===== src/rtl/rect_fill_pkg.sv =====
// Shared definitions for the rectangle fill engine.
// Holds the FSM encoding and framebuffer geometry.
package rect_fill_pkg;

    localparam int SCREEN_W = 320;
    localparam int SCREEN_H = 240;
    localparam int ADDR_W   = 17;

    typedef enum logic [1:0] {
        S_IDLE  = 2'd0,
        S_SETUP = 2'd1,
        S_RUN   = 2'd2,
        S_DONE  = 2'd3
    } state_t;

endpackage


===== src/rtl/raster_step.sv =====
// Column/row walker for a clipped rectangle.
// Produces the next linear address without any multiply.
module raster_step
    import rect_fill_pkg::*;
#(
    parameter int SCREEN_W = rect_fill_pkg::SCREEN_W,
    parameter int ADDR_W   = rect_fill_pkg::ADDR_W
) (
    input  logic              clk,
    input  logic              resetn,
    input  logic              init,
    input  logic              advance,
    input  logic [9:0]        cw_in,
    input  logic [8:0]        ch_in,
    input  logic [ADDR_W-1:0] base_in,
    input  logic [8:0]        x0,
    output logic              last,
    output logic [ADDR_W-1:0] next_addr
);

    localparam logic [ADDR_W-1:0] ROW_STEP = ADDR_W'(SCREEN_W);

    logic [9:0]        col;
    logic [9:0]        cw;
    logic [8:0]        row;
    logic [8:0]        ch;
    logic [ADDR_W-1:0] row_base;
    logic              row_end;

    assign row_end = (col == cw - 10'd1);
    assign last    = row_end && (row == ch - 9'd1);

    // Address of the pixel after the current one, wrapping to the next row.
    always_comb begin
        next_addr = row_base + ADDR_W'(x0) + ADDR_W'(col) + ADDR_W'(1);
        if (row_end) begin
            next_addr = row_base + ROW_STEP + ADDR_W'(x0);
        end
    end

    // Counters load on init and step on each completed write.
    always_ff @(posedge clk or negedge resetn) begin
        if (!resetn) begin
            col      <= '0;
            row      <= '0;
            cw       <= '0;
            ch       <= '0;
            row_base <= '0;
        end else if (init) begin
            col      <= '0;
            row      <= '0;
            cw       <= cw_in;
            ch       <= ch_in;
            row_base <= base_in;
        end else if (advance) begin
            if (row_end) begin
                col      <= '0;
                row      <= row + 9'd1;
                row_base <= row_base + ROW_STEP;
            end else begin
                col <= col + 10'd1;
            end
        end
    end

endmodule


===== src/rtl/rect_fill.sv =====
// Rectangle fill engine: clips a box to the screen
// and streams one framebuffer write per accepted cycle.
module rect_fill
    import rect_fill_pkg::*;
#(
    parameter int SCREEN_W = rect_fill_pkg::SCREEN_W,
    parameter int SCREEN_H = rect_fill_pkg::SCREEN_H,
    parameter int ADDR_W   = rect_fill_pkg::ADDR_W
) (
    input  logic              clk,
    input  logic              resetn,
    input  logic              start,
    input  logic [8:0]        x0,
    input  logic [7:0]        y0,
    input  logic [8:0]        w,
    input  logic [7:0]        h,
    input  logic [2:0]        colour,
    input  logic              mem_ready,
    output logic              wr_en,
    output logic [ADDR_W-1:0] wr_addr,
    output logic [2:0]        wr_colour,
    output logic              busy,
    output logic              done
);

    localparam logic [9:0] SW10 = 10'(SCREEN_W);
    localparam logic [8:0] SH9  = 9'(SCREEN_H);

    state_t            state;
    state_t            state_n;
    logic [8:0]        x0_q;
    logic [7:0]        y0_q;
    logic [8:0]        w_q;
    logic [7:0]        h_q;
    logic [9:0]        cw;
    logic [8:0]        ch;
    logic [ADDR_W-1:0] base;
    logic [ADDR_W-1:0] next_addr;
    logic              last;
    logic              advance;

    assign advance   = (state == S_RUN) && mem_ready;
    assign wr_en     = (state == S_RUN);
    assign busy      = (state != S_IDLE);
    assign done      = (state == S_DONE);
    assign base      = ADDR_W'(y0_q) * ADDR_W'(SCREEN_W);

    // Clip the latched box against the screen edges.
    always_comb begin
        cw = '0;
        ch = '0;
        if ({1'b0, x0_q} < SW10) begin
            cw = SW10 - {1'b0, x0_q};
            if ({1'b0, w_q} < cw) cw = {1'b0, w_q};
        end
        if ({1'b0, y0_q} < SH9) begin
            ch = SH9 - {1'b0, y0_q};
            if ({1'b0, h_q} < ch) ch = {1'b0, h_q};
        end
    end

    raster_step #(
        .SCREEN_W (SCREEN_W),
        .ADDR_W   (ADDR_W)
    ) u_step (
        .clk       (clk),
        .resetn    (resetn),
        .init      (state == S_SETUP),
        .advance   (advance),
        .cw_in     (cw),
        .ch_in     (ch),
        .base_in   (base),
        .x0        (x0_q),
        .last      (last),
        .next_addr (next_addr)
    );

    // State register.
    always_ff @(posedge clk or negedge resetn) begin
        if (!resetn) state <= S_IDLE;
        else         state <= state_n;
    end

    // Next-state logic; start is only honoured in IDLE.
    always_comb begin
        state_n = state;
        unique case (state)
            S_IDLE:  if (start) state_n = S_SETUP;
            S_SETUP: state_n = (cw == 10'd0 || ch == 9'd0) ? S_DONE : S_RUN;
            S_RUN:   if (advance && last) state_n = S_DONE;
            S_DONE:  state_n = S_IDLE;
            default: state_n = S_IDLE;
        endcase
    end

    // Command latch and registered write address.
    always_ff @(posedge clk or negedge resetn) begin
        if (!resetn) begin
            x0_q      <= '0;
            y0_q      <= '0;
            w_q       <= '0;
            h_q       <= '0;
            wr_colour <= '0;
            wr_addr   <= '0;
        end else begin
            if (state == S_IDLE && start) begin
                x0_q      <= x0;
                y0_q      <= y0;
                w_q       <= w;
                h_q       <= h;
                wr_colour <= colour;
            end
            if (state == S_SETUP) wr_addr <= base + ADDR_W'(x0_q);
            else if (advance)     wr_addr <= next_addr;
        end
    end

endmodule


===== config.mk =====
export PLATFORM = ihp-sg13g2
export DESIGN_NAME = rect_fill
export DESIGN_NICKNAME = d
export VERILOG_FILES = /design/src/rtl/rect_fill_pkg.sv /design/src/rtl/raster_step.sv /design/src/rtl/rect_fill.sv
export SDC_FILE = /design/constraint.sdc
export NUM_CORES = 1
export LEC_CHECK = 0
export BUFFER_PORTS_ARGS = -buffer_cell sg13g2_buf_2
export CAP_MARGIN = 10
export CORE_MARGIN = 24
export CORE_UTILIZATION = 45
export CTS_CLUSTER_DIAMETER = 80
export DETAILED_ROUTE_END_ITERATION = 7
export SLEW_MARGIN = 5
export SYNTH_ARGS = -nofsm -noshare
export SYNTH_HDL_FRONTEND = slang
export SYNTH_SLANG_ARGS = --single-unit
export TNS_END_PERCENT = 10

===== constraint.sdc =====
create_clock -name clk -period 2.9 [get_ports clk]
set_clock_uncertainty 0.1 [all_clocks]
set_input_delay 0.145 -clock clk [delete_from_list [all_inputs] [get_ports clk]]
set_output_delay 0.145 -clock clk [all_outputs]
set_load 0.1 [all_outputs]

# Word level (Yosys, flattened, before mapping)
# Index checks and enable logic that the tools add are counted.
# word_totals
regBits	111
latch_bits	0
mem_bits_rw	0
romBits	0
input_bits	41
output_inout_bits	23
elab_cells	69
memories	0
# op_classes
addsub	12
multipliers	1
n_div	0
magnitude_cmp	4
n_eq_ne	7
shift	0
muxes	20
bitwise	0
n_reduce_logical	13
# op_table
op	n
$mux 17	6
$add 17x9->17	3
$mux 10	5
$mux 9	5
$add 17x1->17 const B	1
$add 17x10->17	1
$add 17x9->17 const B	1
$mul 8x3->11 const B	1
$add 10x1->10 const B	1
$eq 10x10->1	1
$logic_not 10->1	1
$lt 9x10->1	1
$sub 10x1->10 const B	1
$sub 9x9->10 const A	1
$add 9x1->9 const B	1
$eq 9x9->1	1
$logic_not 9->1	1
$lt 8x9->1	1
$lt 9x9->1 const B	1
$sub 8x8->9 const A	1
$sub 9x1->9 const B	1
$lt 8x8->1 const B	1
$pmux 2 s4	1
$reduce_bool 2->1	3
other kinds (10)	16

# Longest topological paths before layout
# Gate-level depths: netlist of run 1.
# logic_depth
depth_word	8
mapped_depth	14
mapped_depth_nobuf	10

# Cells and area by module
# From an unflattened synthesis of run 1, not the netlist that was laid out.
# hier_totals
cells_unflattened	1135
area_unflattened_um2	16303.1
# modules_own_cells
module	instances	cells_each	area_each_um2	seq_area_each_um2
raster_step	1	660	8911.6	2694.4
rect_fill	1	475	7391.5	2743.4

# Least setup slack after synthesis of run 1
# No wires, ideal clock.
# synth_path
path_kind	register to register
startpoint	register state[0]
endpoint	register state[0]
setup_ns	0.126
t_arrival_ns	1.971
required_ns	2.674
path_slack_ns	0.703
stages_incl_launch_ff	11
n_path_buf	2
synth_period_minus_slack_ns	2.197
path_cell_list	dfrbpq_1 buf_1 nor2_1 and2_1 buf_1 nand4_1 o21ai_1 nand4_1 nand4_1 a221oi_1 nor3_2
# synth_between
elab_chain_cells	5
word_cells_on_any_way	10
cone_classes	eq/ne (5); mux (1); reduce/logical (4)
# synth_rtl
item	line_no	source
start: declaration	rect_fill.sv:29	state_t state;
start signal: assignment	rect_fill.sv:81	else state <= state_n;
$eq 2x2->1 (*)	--	
named net wr_en	rect_fill.sv:19	output logic wr_en,
$logic_and 1x1->1	rect_fill.sv:42	assign advance = (state == S_RUN) && mem_ready;
$logic_and 1x1->1	rect_fill.sv:90	S_RUN: if (advance && last) state_n = S_DONE;
$ne 2x1->1 (no source line)	--	
$reduce_and 2->1 (no source line)	--	
# Mark *: on every way through the listed nets, which the timed path passes. The rest lies on a longest branch.
# A chain may end at the register's enable or synchronous reset.

# Worst setup path in the final report of run 1
# layout_path
startpoint	register u_step.cw[0]
endpoint	register state[0]
# layout_between
elab_chain_cells	6
# layout_rtl
item	line_no	source
start: declaration	raster_step.sv:24	logic [9:0] cw;
start signal: assignment	raster_step.sv:52	cw <= cw_in;
$sub 10x1->10	raster_step.sv:30	assign row_end = (col == cw - 10'd1);
$eq 10x10->1	raster_step.sv:30	
$logic_and 1x1->1	raster_step.sv:31	assign last = row_end && (row == ch - 9'd1);
$logic_and 1x1->1	rect_fill.sv:90	
$ne 2x1->1 (no source line)	--	
$reduce_and 2->1 (no source line)	--	
# No other way between the ends.

==> metrics, run 1 <==
total die area roughly 0.051 mm²; cells after synthesis 1003; largest net degree at the start of global routing 17; Post-Layout Cell Count 1107; final worst slack 0.611 ns; input/output buffers between 60 and 70; width of the chip approximately 230 µm; Avg Cell Area, Syn roughly 14 µm²; peak supply drop 10.8 mV; status finished, violations left; sequence of cells on the critical path or4_1 -> nor4_1 -> mux2_1 -> nor3_2 -> nand2_2 -> o21ai_1 -> nand4_1 -> nand4_1 -> a221oi_1 -> nor3_2; area leader, netlist dfrbpq_1; #FFs+latches synth between 100 and 150; cts bufs inserted 17; ant diodes 0; routed wire length per instance 25.6 µm; I/O pins between 60 and 70; drt first pass iters 5; critical path capture point type register; Worst Max-Slew Pin Slew 0.346 ns; dominant cells by area after synthesis dfrbpq_1, mux2_1, o21ai_1, xnor2_1, nand2_1; std cell rows 46; class of the worst hold path in -> async; Pwr Density 561 mW/mm²; Initial Util between 40 and 50%; GR peak layer Metal2; RSZ-0062 raised after global routing no; Post-Place Cell Area between 0.01 and 0.015 mm²; Die Height 226 µm; Pint about 5300 µW; period utilization about four fifths; dpl hpwl about 22 mm; CTS tree done; vias per cell ~6.5; Final ANT Viol Nets 0; Switch Pwr between 3000 and 4000 µW; final routed DRC violation total 0; Buf+Inv Stages, Crit Path 0; sequential share of power 36.3%; Netlist cell types 36; internal reg-to-reg setup slack about 0.61 ns; GRT Total Usage around 7.4%; initial drt markers 462; Pleak just over 1 µW; # nets final between 1000 and 1500; antenna violations before repair 0; fmax around 0.44 GHz; syn_nets approximately 1000; first-pass GRT wire length around 45 mm; RR Endpoint state[0]$_DFFE_PN0P_; slowest stage cell, crit path o21ai_1; register area share after synthesis 35.2%; Worst setup SP type register; Gate power share between 40% and 50%; share of cells above drive strength 1 between 8 and 9%; CTS Buffer Depth 2; max-fanout violation count 1; clock share of power roughly 14%; dpl ws 0.629 ns; Worst-Skew Late Latency around 0.30 ns; remaining global-route overflow 0; H-Tree Depth 4; R2R cell count 10; post-CTS setup buffers 0; share of the synthesized area in the top cell type around a third; clk slew on worst S/H paths 0.03 ns; grt Metal3 use 12.5%; Total Wirelength about 28 mm; Final Hold Viols 0; # clock sinks approximately 100; Critical Path Source u_step.cw[0]$_DFFE_PN0P_; failing checks fanout limit; CP peak stage delay 0.35 ns; setup_tns 0 ns; area of the core 0.0310 mm²; relative slew slack 86.2%; Metal4 Usage GRT 0%; cell area after layout ~0.016 mm²; Pins Over Slew Limit 0; max_cap viols 0; launch point of the worst reg-to-reg path u_step.cw[0]$_DFFE_PN0P_; Inst Count DP between 1000 and 1500; Switching Share 40.4%; final setup violation count 0; Worst Path Required ~3 ns; Area Overhead vs Synth 10.6%; Mapped Area about 0.014 mm²; Yosys warnings 1; root buffer cell buf_8; crit path DAT roughly 2.4 ns; CP top delay family simple AND/OR/NAND/NOR gates; Metal2 Track Usage GR 17.8%; DR vias roughly 7200; number of global-route vias before repair ~7200; tap cells 0; Worst Setup Path Type reg -> reg; Tmin final between 2 and 2.5 ns; GP Congestion between 0.4 and 0.5; crit path max fanout 8
what timing repair did:
| action | in CTS | in global routing |
|---|---|---|
| hold endpoints to repair | 37 | 0 |
| endpoints found under the setup margin | 0 | 0 |
| resized for setup | 0 | 0 |
| hold buffers | 37 | 0 |
cell usage in the layout, fill, tap and decap left out:
cell type      instances
dfrbpq_1             103
o21ai_1              101
nand2_1               88
nor2_1                84
buf_1                 75
buf_2                 63
inv_1                 60
xnor2_1               56
mux2_1                51
a21oi_1               51
nor3_1                38
a22oi_1               37
dlygate4sd3_1         37
xor2_1                33
nand3_1               25
nand2b_1              22
nand4_1               21
a221oi_1              20
and2_1                19
a21o_1                17
buf_16                16
or2_1                 14
nor2b_1               13
nor4_1                11
nand3b_1               9
or4_1                  7
and4_1                 7
or3_1                  6
nor4_2                 4
nor3_2                 4
a21oi_2                4
nand2_2                3
nor2_2                 3
and3_1                 3
inv_2                  1
buf_8                  1
stage by stage:
step                      hold WS [ns]  utilization (%)  power, µW
after floorplan                  0.142                -       6900
after global placement           0.190             46.6       7520
after detailed placement         0.206             46.6       7570
after CTS                      0.00891             51.2       8900
after global routing            0.0152             51.2       9460
final                          0.00496             51.2       8890
how the worst max path moves through the flow:
stage | endpoint | slack [ns] | depth (start not counted)
floorplan | state[0]$_DFFE_PN0P_ | 0.70 | 10
global placement | state[0]$_DFFE_PN0P_ | 0.67 | 10
detailed placement | state[0]$_DFFE_PN0P_ | 0.63 | 10
CTS | state[0]$_DFFE_PN0P_ | 0.62 | 10
global route | state[0]$_DFFE_PN0P_ | 0.43 | 10
finish | state[0]$_DFFE_PN0P_ | 0.61 | 10
cell usage after synthesis:
master    instances
a21o_1           17
a21oi_1          51
a21oi_2           4
a221oi_1         20
a22oi_1          37
and2_1           19
and3_1            3
and4_1            7
buf_1            58
buf_16            1
buf_2            15
buf_4            16
buf_8             7
dfrbpq_1        103
inv_1            51
inv_2             1
mux2_1           51
nand2_1          88
nand2_2           3
nand2b_1         22
nand3_1          25
nand3b_1          9
nand4_1          21
nor2_1           84
nor2_2            3
nor2b_1          13
nor3_1           38
nor3_2            4
nor4_1           11
nor4_2            4
o21ai_1         101
or2_1            14
or3_1             6
or4_1             7
xnor2_1          56
xor2_1           33
area by class of cell:
cell class	count	area, µm²
fill	1790	15100
multi-input combinational	751	8000
sequential	103	5050
timing repair buffer	175	1720
clock buffer	17	749
inverter	52	285
clock inverter	9	49.0
flip-flops by register name, summed over array words and instances (netlist names):
name / cells
h_q: 8
wr_addr: 17
u_step.col: 10
u_step.ch: 8
u_step.row: 9
u_step.cw: 9
u_step.row_base: 11
wr_colour: 3
state: 2
x0_q: 9
y0_q: 8
w_q: 9
logic make-up (layout without fill, tap and decap cells):
| group | Yosys count | in the layout | synth area share (%) |
|---|---|---|---|
| buffers and inverters | 149 | 253 | 8.97 |
| AND/OR/NAND/NOR | 381 | 381 | 24.0 |
| AO/OA/AOI/OAI | 230 | 230 | 16.4 |
| XOR/XNOR | 89 | 89 | 9.02 |
| flip-flops | 103 | 103 | 35.2 |
| multiplexers | 51 | 51 | 6.46 |
power by group through the flow:
stage | clock network, µW | registers (µW) | logic [µW]
6_report | 1270 | 3230 | 4400
3_3_place_gp | 0 | 3230 | 4290
4_1_cts | 1290 | 3230 | 4380
2_1_floorplan | 0 | 3390 | 3510
5_1_grt | 1350 | 3310 | 4810
3_5_place_dp | 0 | 3240 | 4330
layer usage:
layer,up-vias,routed length [µm]
Metal1,3737,-
Metal2,3267,14300
Metal5,-,19
Metal3,169,13300
Metal4,4,725
No activity file was read; power rests on OpenSTA's default activity.
==> inputs of run 2 (changes only) <==
--- a/config.mk
+++ b/config.mk
@@ -11,6 +11,7 @@
 export CORE_UTILIZATION = 45
 export CTS_CLUSTER_DIAMETER = 80
 export DETAILED_ROUTE_END_ITERATION = 7
+export PLACE_DENSITY = 0.66
 export SLEW_MARGIN = 5
 export SYNTH_ARGS = -nofsm -noshare
 export SYNTH_HDL_FRONTEND = slang
==> constraint.sdc (replaced) <==
create_clock -name clk -period 2.1 [get_ports clk]
set_clock_uncertainty 0.1 [all_clocks]
set_input_delay 0.105 -clock clk [delete_from_list [all_inputs] [get_ports clk]]
set_output_delay 0.105 -clock clk [all_outputs]
set_load 0.1 [all_outputs]
==> run 2 against run 1 <==
Compared with the run above: the run still ends with fanout limit unresolved; clock power up 39%; routed wire length is 3.7% higher; fmax grew 15%.
==> metrics, run 2 (same netlist as run 1, synthesis figures left out) <==
cell area after layout 0.0164 mm²; dpl hpwl around 23 mm; Worst Setup Path Type reg -> reg; wl on Metal2 14.8 mm; Switch Pwr around 5100 µW; H-Tree Depth 4; R2R cell count 12; FF+latch area between 0.005 and 0.006 mm²; largest registers wr_addr (17), u_step.row_base (11), u_step.col (10); vias per cell about 6.4; Initial Util 46.3%; std cell rows 46; Pint between 7000 and 8000 µW; # nets final 1198; crit path DAT ~2.1 ns; wire length on Metal3 about 14 mm; max_cap viols 0; Final ANT Viol Nets 0; Pleak slightly above 1 µW; clock share of power 13.9%; relative slew slack between 80% and 90%; multi-input logic area 0.00804 mm²; CTS tree done; number of global-route vias before repair roughly 7400; antenna violations before repair 0; Worst Path Required 2.18 ns; total die area 0.0513 mm²; remaining global-route overflow 0; Tmin final 2.00 ns; area of the core approximately 0.031 mm²; final setup violation count 0; DR vias between 7000 and 8000; first-pass GRT wire length between 40 and 50 mm; width of the chip about 230 µm; Top reg by flops wr_addr; crit path max fanout 4; # fillers 1780; final routed DRC violation total 0; failing checks fanout limit; hold depth 5; Post-Place Cell Area 0.0148 mm²; cts bufs inserted 17; most common cell after layout, fill and taps aside buf_1; Pwr Density between 700 and 800 mW/mm²; DR WL Metal4 approximately 910 µm; sequential share of power a little over a third; I/O pins 64; Worst Hold Path EP u_step.row[0]$_DFFE_PN0P_; Final Hold Viols 0; input/output buffers 63; initial drt markers approximately 380; PnR Total Power 12700 µW; Largest register FFs 17; max-fanout violation count 1; routed wire length per instance around 25 µm; share of cells above drive strength 1 between 10% and 20%; Worst Max-Slew Pin Slew about 0.37 ns; Gate power share ~50%; CTS Buffer Depth 2; Die Height 226 µm; largest net degree at the start of global routing 17; hold wc startpoint mem_ready; GP Congestion about 0.49; fmax around 0.5 GHz; ant diodes 0; Area Overhead vs Synth 14.2%; Worst-Skew Late Latency about 0.31 ns; period utilization around 95%; clk slew on worst S/H paths about 0.030 ns; peak supply drop between 10 and 15 mV; Critical Path Source u_step.cw[3]$_DFFE_PN0P_; class of the worst hold path in -> reg; status finished, violations left; launch point of the worst reg-to-reg path u_step.cw[3]$_DFFE_PN0P_; most frequent cells in the layout buf_1, o21ai_1, dfrbpq_1, nand2_1, nor2_1; internal reg-to-reg setup slack roughly 0.1 ns; Total Wirelength just under 30 mm; # clock sinks between 100 and 150; GRT Total Usage roughly 7.7%; critical path capture point type register; Worst setup SP type register; RR Endpoint state[0]$_DFFE_PN0P_; drt first pass iters 4; tap cells 0; root buffer cell buf_8; Switching Share 40.3%; Pins Over Slew Limit 0
## run 2: critical path: stages (launching register included)
cell      delay, ns
dfrbpq_1       0.21
or4_1          0.25
nor4_2         0.15
mux2_1         0.19
nor3_2         0.12
nand2_2        0.11
buf_2          0.11
o21ai_1        0.10
buf_2          0.13
nand4_1        0.14
nand4_1        0.11
a221oi_1       0.07
nor3_2         0.10
## run 2: repair_timing
item | CTS | global route
endpoints found under the hold margin | 40 | 0
hold buffers | 38 | 0
setup endpoints to repair | 0 | 34
setup buffers | 0 | 17
gates resized for setup | 0 | 18
## run 2: final cells by class
| type | count | area share [%] |
|---|---|---|
| repair buffers | 232 | 13.3 |
| clock inverters | 9 | 0.299 |
| flip-flops and latches | 103 | 30.9 |
| inverters | 52 | 1.74 |
| clock buffers | 17 | 4.58 |
| multi-input cells | 751 | 49.1 |
## run 2: power by group through the flow
stage	combinational (µW)	sequential, µW	clock [µW]
finish	6460	4440	1760
global route	7070	4550	1870
CTS	6290	4430	1790
detailed placement	6220	4450	0
global placement	6150	4440	0
floorplan	4850	4680	0
## run 2: how the worst max path moves through the flow
stage	to	slack [ns]
2_1_floorplan	u_step.row_base[16]$_DFFE_PN0P_	0.1
3_3_place_gp	wr_addr[15]$_DFFE_PN0P_	0.08
3_5_place_dp	u_step.row_base[16]$_DFFE_PN0P_	0.06
4_1_cts	u_step.row_base[16]$_DFFE_PN0P_	0.05
5_1_grt	state[0]$_DFFE_PN0P_	-0.04
6_report	state[0]$_DFFE_PN0P_	0.10
## run 2: stage by stage
step	cells	setup TNS, ns	hold WS, ns	utilization [%]	setup WS [ns]
2_1_floorplan	1003	0	0.102	-	0.0996
3_3_place_gp	1083	0	0.188	47.6	0.0845
3_5_place_dp	1083	0	0.194	47.6	0.0574
4_1_cts	1147	0	0.100	52.2	0.0502
5_1_grt	1164	-0.0471	0.118	52.8	-0.0374
6_report	1164	0	0.123	52.8	0.102
## run 2: metal layers
metal,global-route usage (%),part of all wire (%),vias to the layer above
Metal5,0,0,-
Metal4,0.102,3.1,0
Metal3,12.9,46,157
Metal2,18.2,50,3406
Metal1,-,-,3851
==> inputs of run 3 (changes only) <==
==> constraint.sdc (replaced) <==
create_clock -name clk -period 2.1 [get_ports clk]
set_clock_uncertainty 0.1 [all_clocks]
set_input_delay 0.42 -clock clk [delete_from_list [all_inputs] [get_ports clk]]
set_output_delay 0.42 -clock clk [all_outputs]
set_load 0.1 [all_outputs]
==> run 3 against run 2 <==
Compared with the run above: the flow still finishes with violations (fanout limit); flip-flop and latch count is the same; final cell count shrank 2.9%; clock-buffer cell count is the same; core utilization shrank 1.8 points; routed wire length shrank 1.0%; fmax grew 0.44%; first-iteration DRC count grew 4.8%; total power shrank 0.51%; largest cell class unchanged.
==> metrics, run 3 (same netlist as run 1, synthesis figures left out) <==
Switching Share about 40%; dpl hpwl 23.0 mm; Switch Pwr 5090 µW; cell area after layout 0.0158 mm²; width of the chip 226 µm; Final Hold Viols 0; RSZ-0062 raised after global routing yes; clk slew on worst S/H paths ~0.030 ns; total die area 0.0513 mm²; crit path max fanout 8; failing checks fanout limit; drt first pass iters 4; # fillers 1824; GRT Total Usage 7.63%; sequential share of power between 30% and 40%; Worst Max-Slew Pin Slew between 0.3 and 0.4 ns; routed wire length per instance ~26 µm; Top reg by flops wr_addr; Pleak around 1.0 µW; Post-Place Cell Area 0.0148 mm²; ant diodes 0; first-pass GRT wire length 46.0 mm; setup_tns 0 ns; final setup violation count 0; tap cells 0; root buffer cell buf_8; relative slew slack between 80 and 90%; remaining global-route overflow 0; Area Overhead vs Synth 10.3%; period utilization between 90% and 100%; max_cap viols 0; class of the worst hold path reg -> reg; crit path DAT ~2.1 ns; Worst Path Required 2.18 ns; fmax roughly 0.5 GHz; Worst-Skew Late Latency ~0.30 ns; Gate power share 50.8%; initial drt markers slightly below 400; Die Height 226 µm; internal reg-to-reg setup slack 0.11 ns; std cell rows 46; clock share of power around 14%; max-fanout violation count 1; GP Congestion 0.495; Tmin final 1.99 ns; peak supply drop about 35 mV; status finished, violations left; Pint approximately 7500 µW; most common cell after layout, fill and taps aside buf_1; # nets final ~1200; share of cells above drive strength 1 11.9%; CTS Buffer Depth 2; area of the core between 0.03 and 0.04 mm²; wl on Metal2 approximately 14 mm; Pins Over Slew Limit 0; CTS tree done; DR WL Metal4 974 µm; H-Tree Depth 4; Worst setup SP type register; input/output buffers 63; most frequent cells in the layout buf_1, o21ai_1, dfrbpq_1, nand2_1, nor2_1; vias per cell between 6 and 7; critical path capture point type register; number of global-route vias before repair approximately 7400; Worst Setup Path Type reg -> reg; Final ANT Viol Nets 0; largest registers wr_addr (17), u_step.row_base (11), u_step.col (10); I/O pins 64; cts bufs inserted 17; Largest register FFs 17; Total Wirelength around 30 mm; final routed DRC violation total 0; antenna violations before repair 0; Initial Util between 40% and 50%; Pwr Density approximately 800 mW/mm²; DR vias about 7300; Hold WS 0.201 ns; # clock sinks about 100; largest net degree at the start of global routing 17; wire length on Metal3 13.7 mm
-- run 3: changes by cell type in the layout (fill, tap and decap cells not counted) --
cell | previous run | this run
nor4_1 | 8 | 9
dlygate4sd3_1 | 38 | 0
buf_2 | 79 | 82
buf_1 | 114 | 112
buf_4 | 1 | 2
buf_8 | 1 | 3
nor4_2 | 7 | 6
-- run 3: worst max-delay path: stages, from the launching register on --
cell and delay, ns:
dfrbpq_1 0.27, nand2_1 0.11, a221oi_1 0.22, o21ai_1 0.12
a21oi_2 0.11, buf_1 0.16, a21o_1 0.17, and4_1 0.17
nor2_1 0.04, a221oi_1 0.17, xnor2_1 0.12, o21ai_1 0.09
-- run 3: through the flow --
| stage | util (%) | std cells | total power, µW | setup WS [ns] |
|---|---|---|---|---|
| 2_1_floorplan | - | 1003 | 9520 | 0.0996 |
| 3_3_place_gp | 47.8 | 1087 | 10600 | 0.0729 |
| 3_5_place_dp | 47.8 | 1087 | 10700 | 0.0432 |
| 4_1_cts | 50.4 | 1113 | 12500 | 0.0258 |
| 5_1_grt | 51.0 | 1130 | 13500 | -0.0176 |
| 6_report | 51.0 | 1130 | 12600 | 0.111 |
-- run 3: final cells by class --
cell class | count | area (µm²) | share of cell area (%)
inverters | 52 | 285 | 1.80
clock buffers | 17 | 749 | 4.74
flip-flops and latches | 103 | 5060 | 32.0
multi-input cells | 751 | 8030 | 50.8
clock inverters | 9 | 49.0 | 0.310
repair buffers | 198 | 1630 | 10.3
-- run 3: path summary, 6_finish.rpt --
check	start	end	cells after the start
worst max-delay path	u_step.col[1]$_DFFE_PN0P_	wr_addr[7]$_DFFE_PN0P_	11
worst min-delay path	u_step.cw[8]$_DFFE_PN0P_	u_step.cw[8]$_DFFE_PN0P_	2
worst max register to register	u_step.col[1]$_DFFE_PN0P_	wr_addr[7]$_DFFE_PN0P_	11
worst min register to register	u_step.cw[8]$_DFFE_PN0P_	u_step.cw[8]$_DFFE_PN0P_	2
max in group asynchronous	resetn	x0_q[7]$_DFFE_PN0P_	3
min in group asynchronous	resetn	u_step.cw[8]$_DFFE_PN0P_	1
-- run 3: layer usage --
metal / up-vias / track usage [%] / part of all wire [%]
Metal5: - / 0 / 0
Metal2: 3338 / 17.9 / 50
Metal4: 0 / 0.111 / 3.3
Metal1: 3784 / - / -
Metal3: 154 / 13.0 / 47
-- run 3: repair_timing --
item	CTS	global route
hold buffers	0	0
resized for setup	0	19
setup endpoints to repair	0	34
setup buffers	0	17
-- run 3: power groups by stage --
| stage | sequential [µW] | clock (µW) | combinational, µW |
|---|---|---|---|
| 3_5_place_dp | 4460 | 0 | 6200 |
| 5_1_grt | 4580 | 1860 | 7020 |
| 2_1_floorplan | 4680 | 0 | 4850 |
| 6_report | 4450 | 1750 | 6390 |
| 4_1_cts | 4450 | 1780 | 6220 |
| 3_3_place_gp | 4460 | 0 | 6130 |
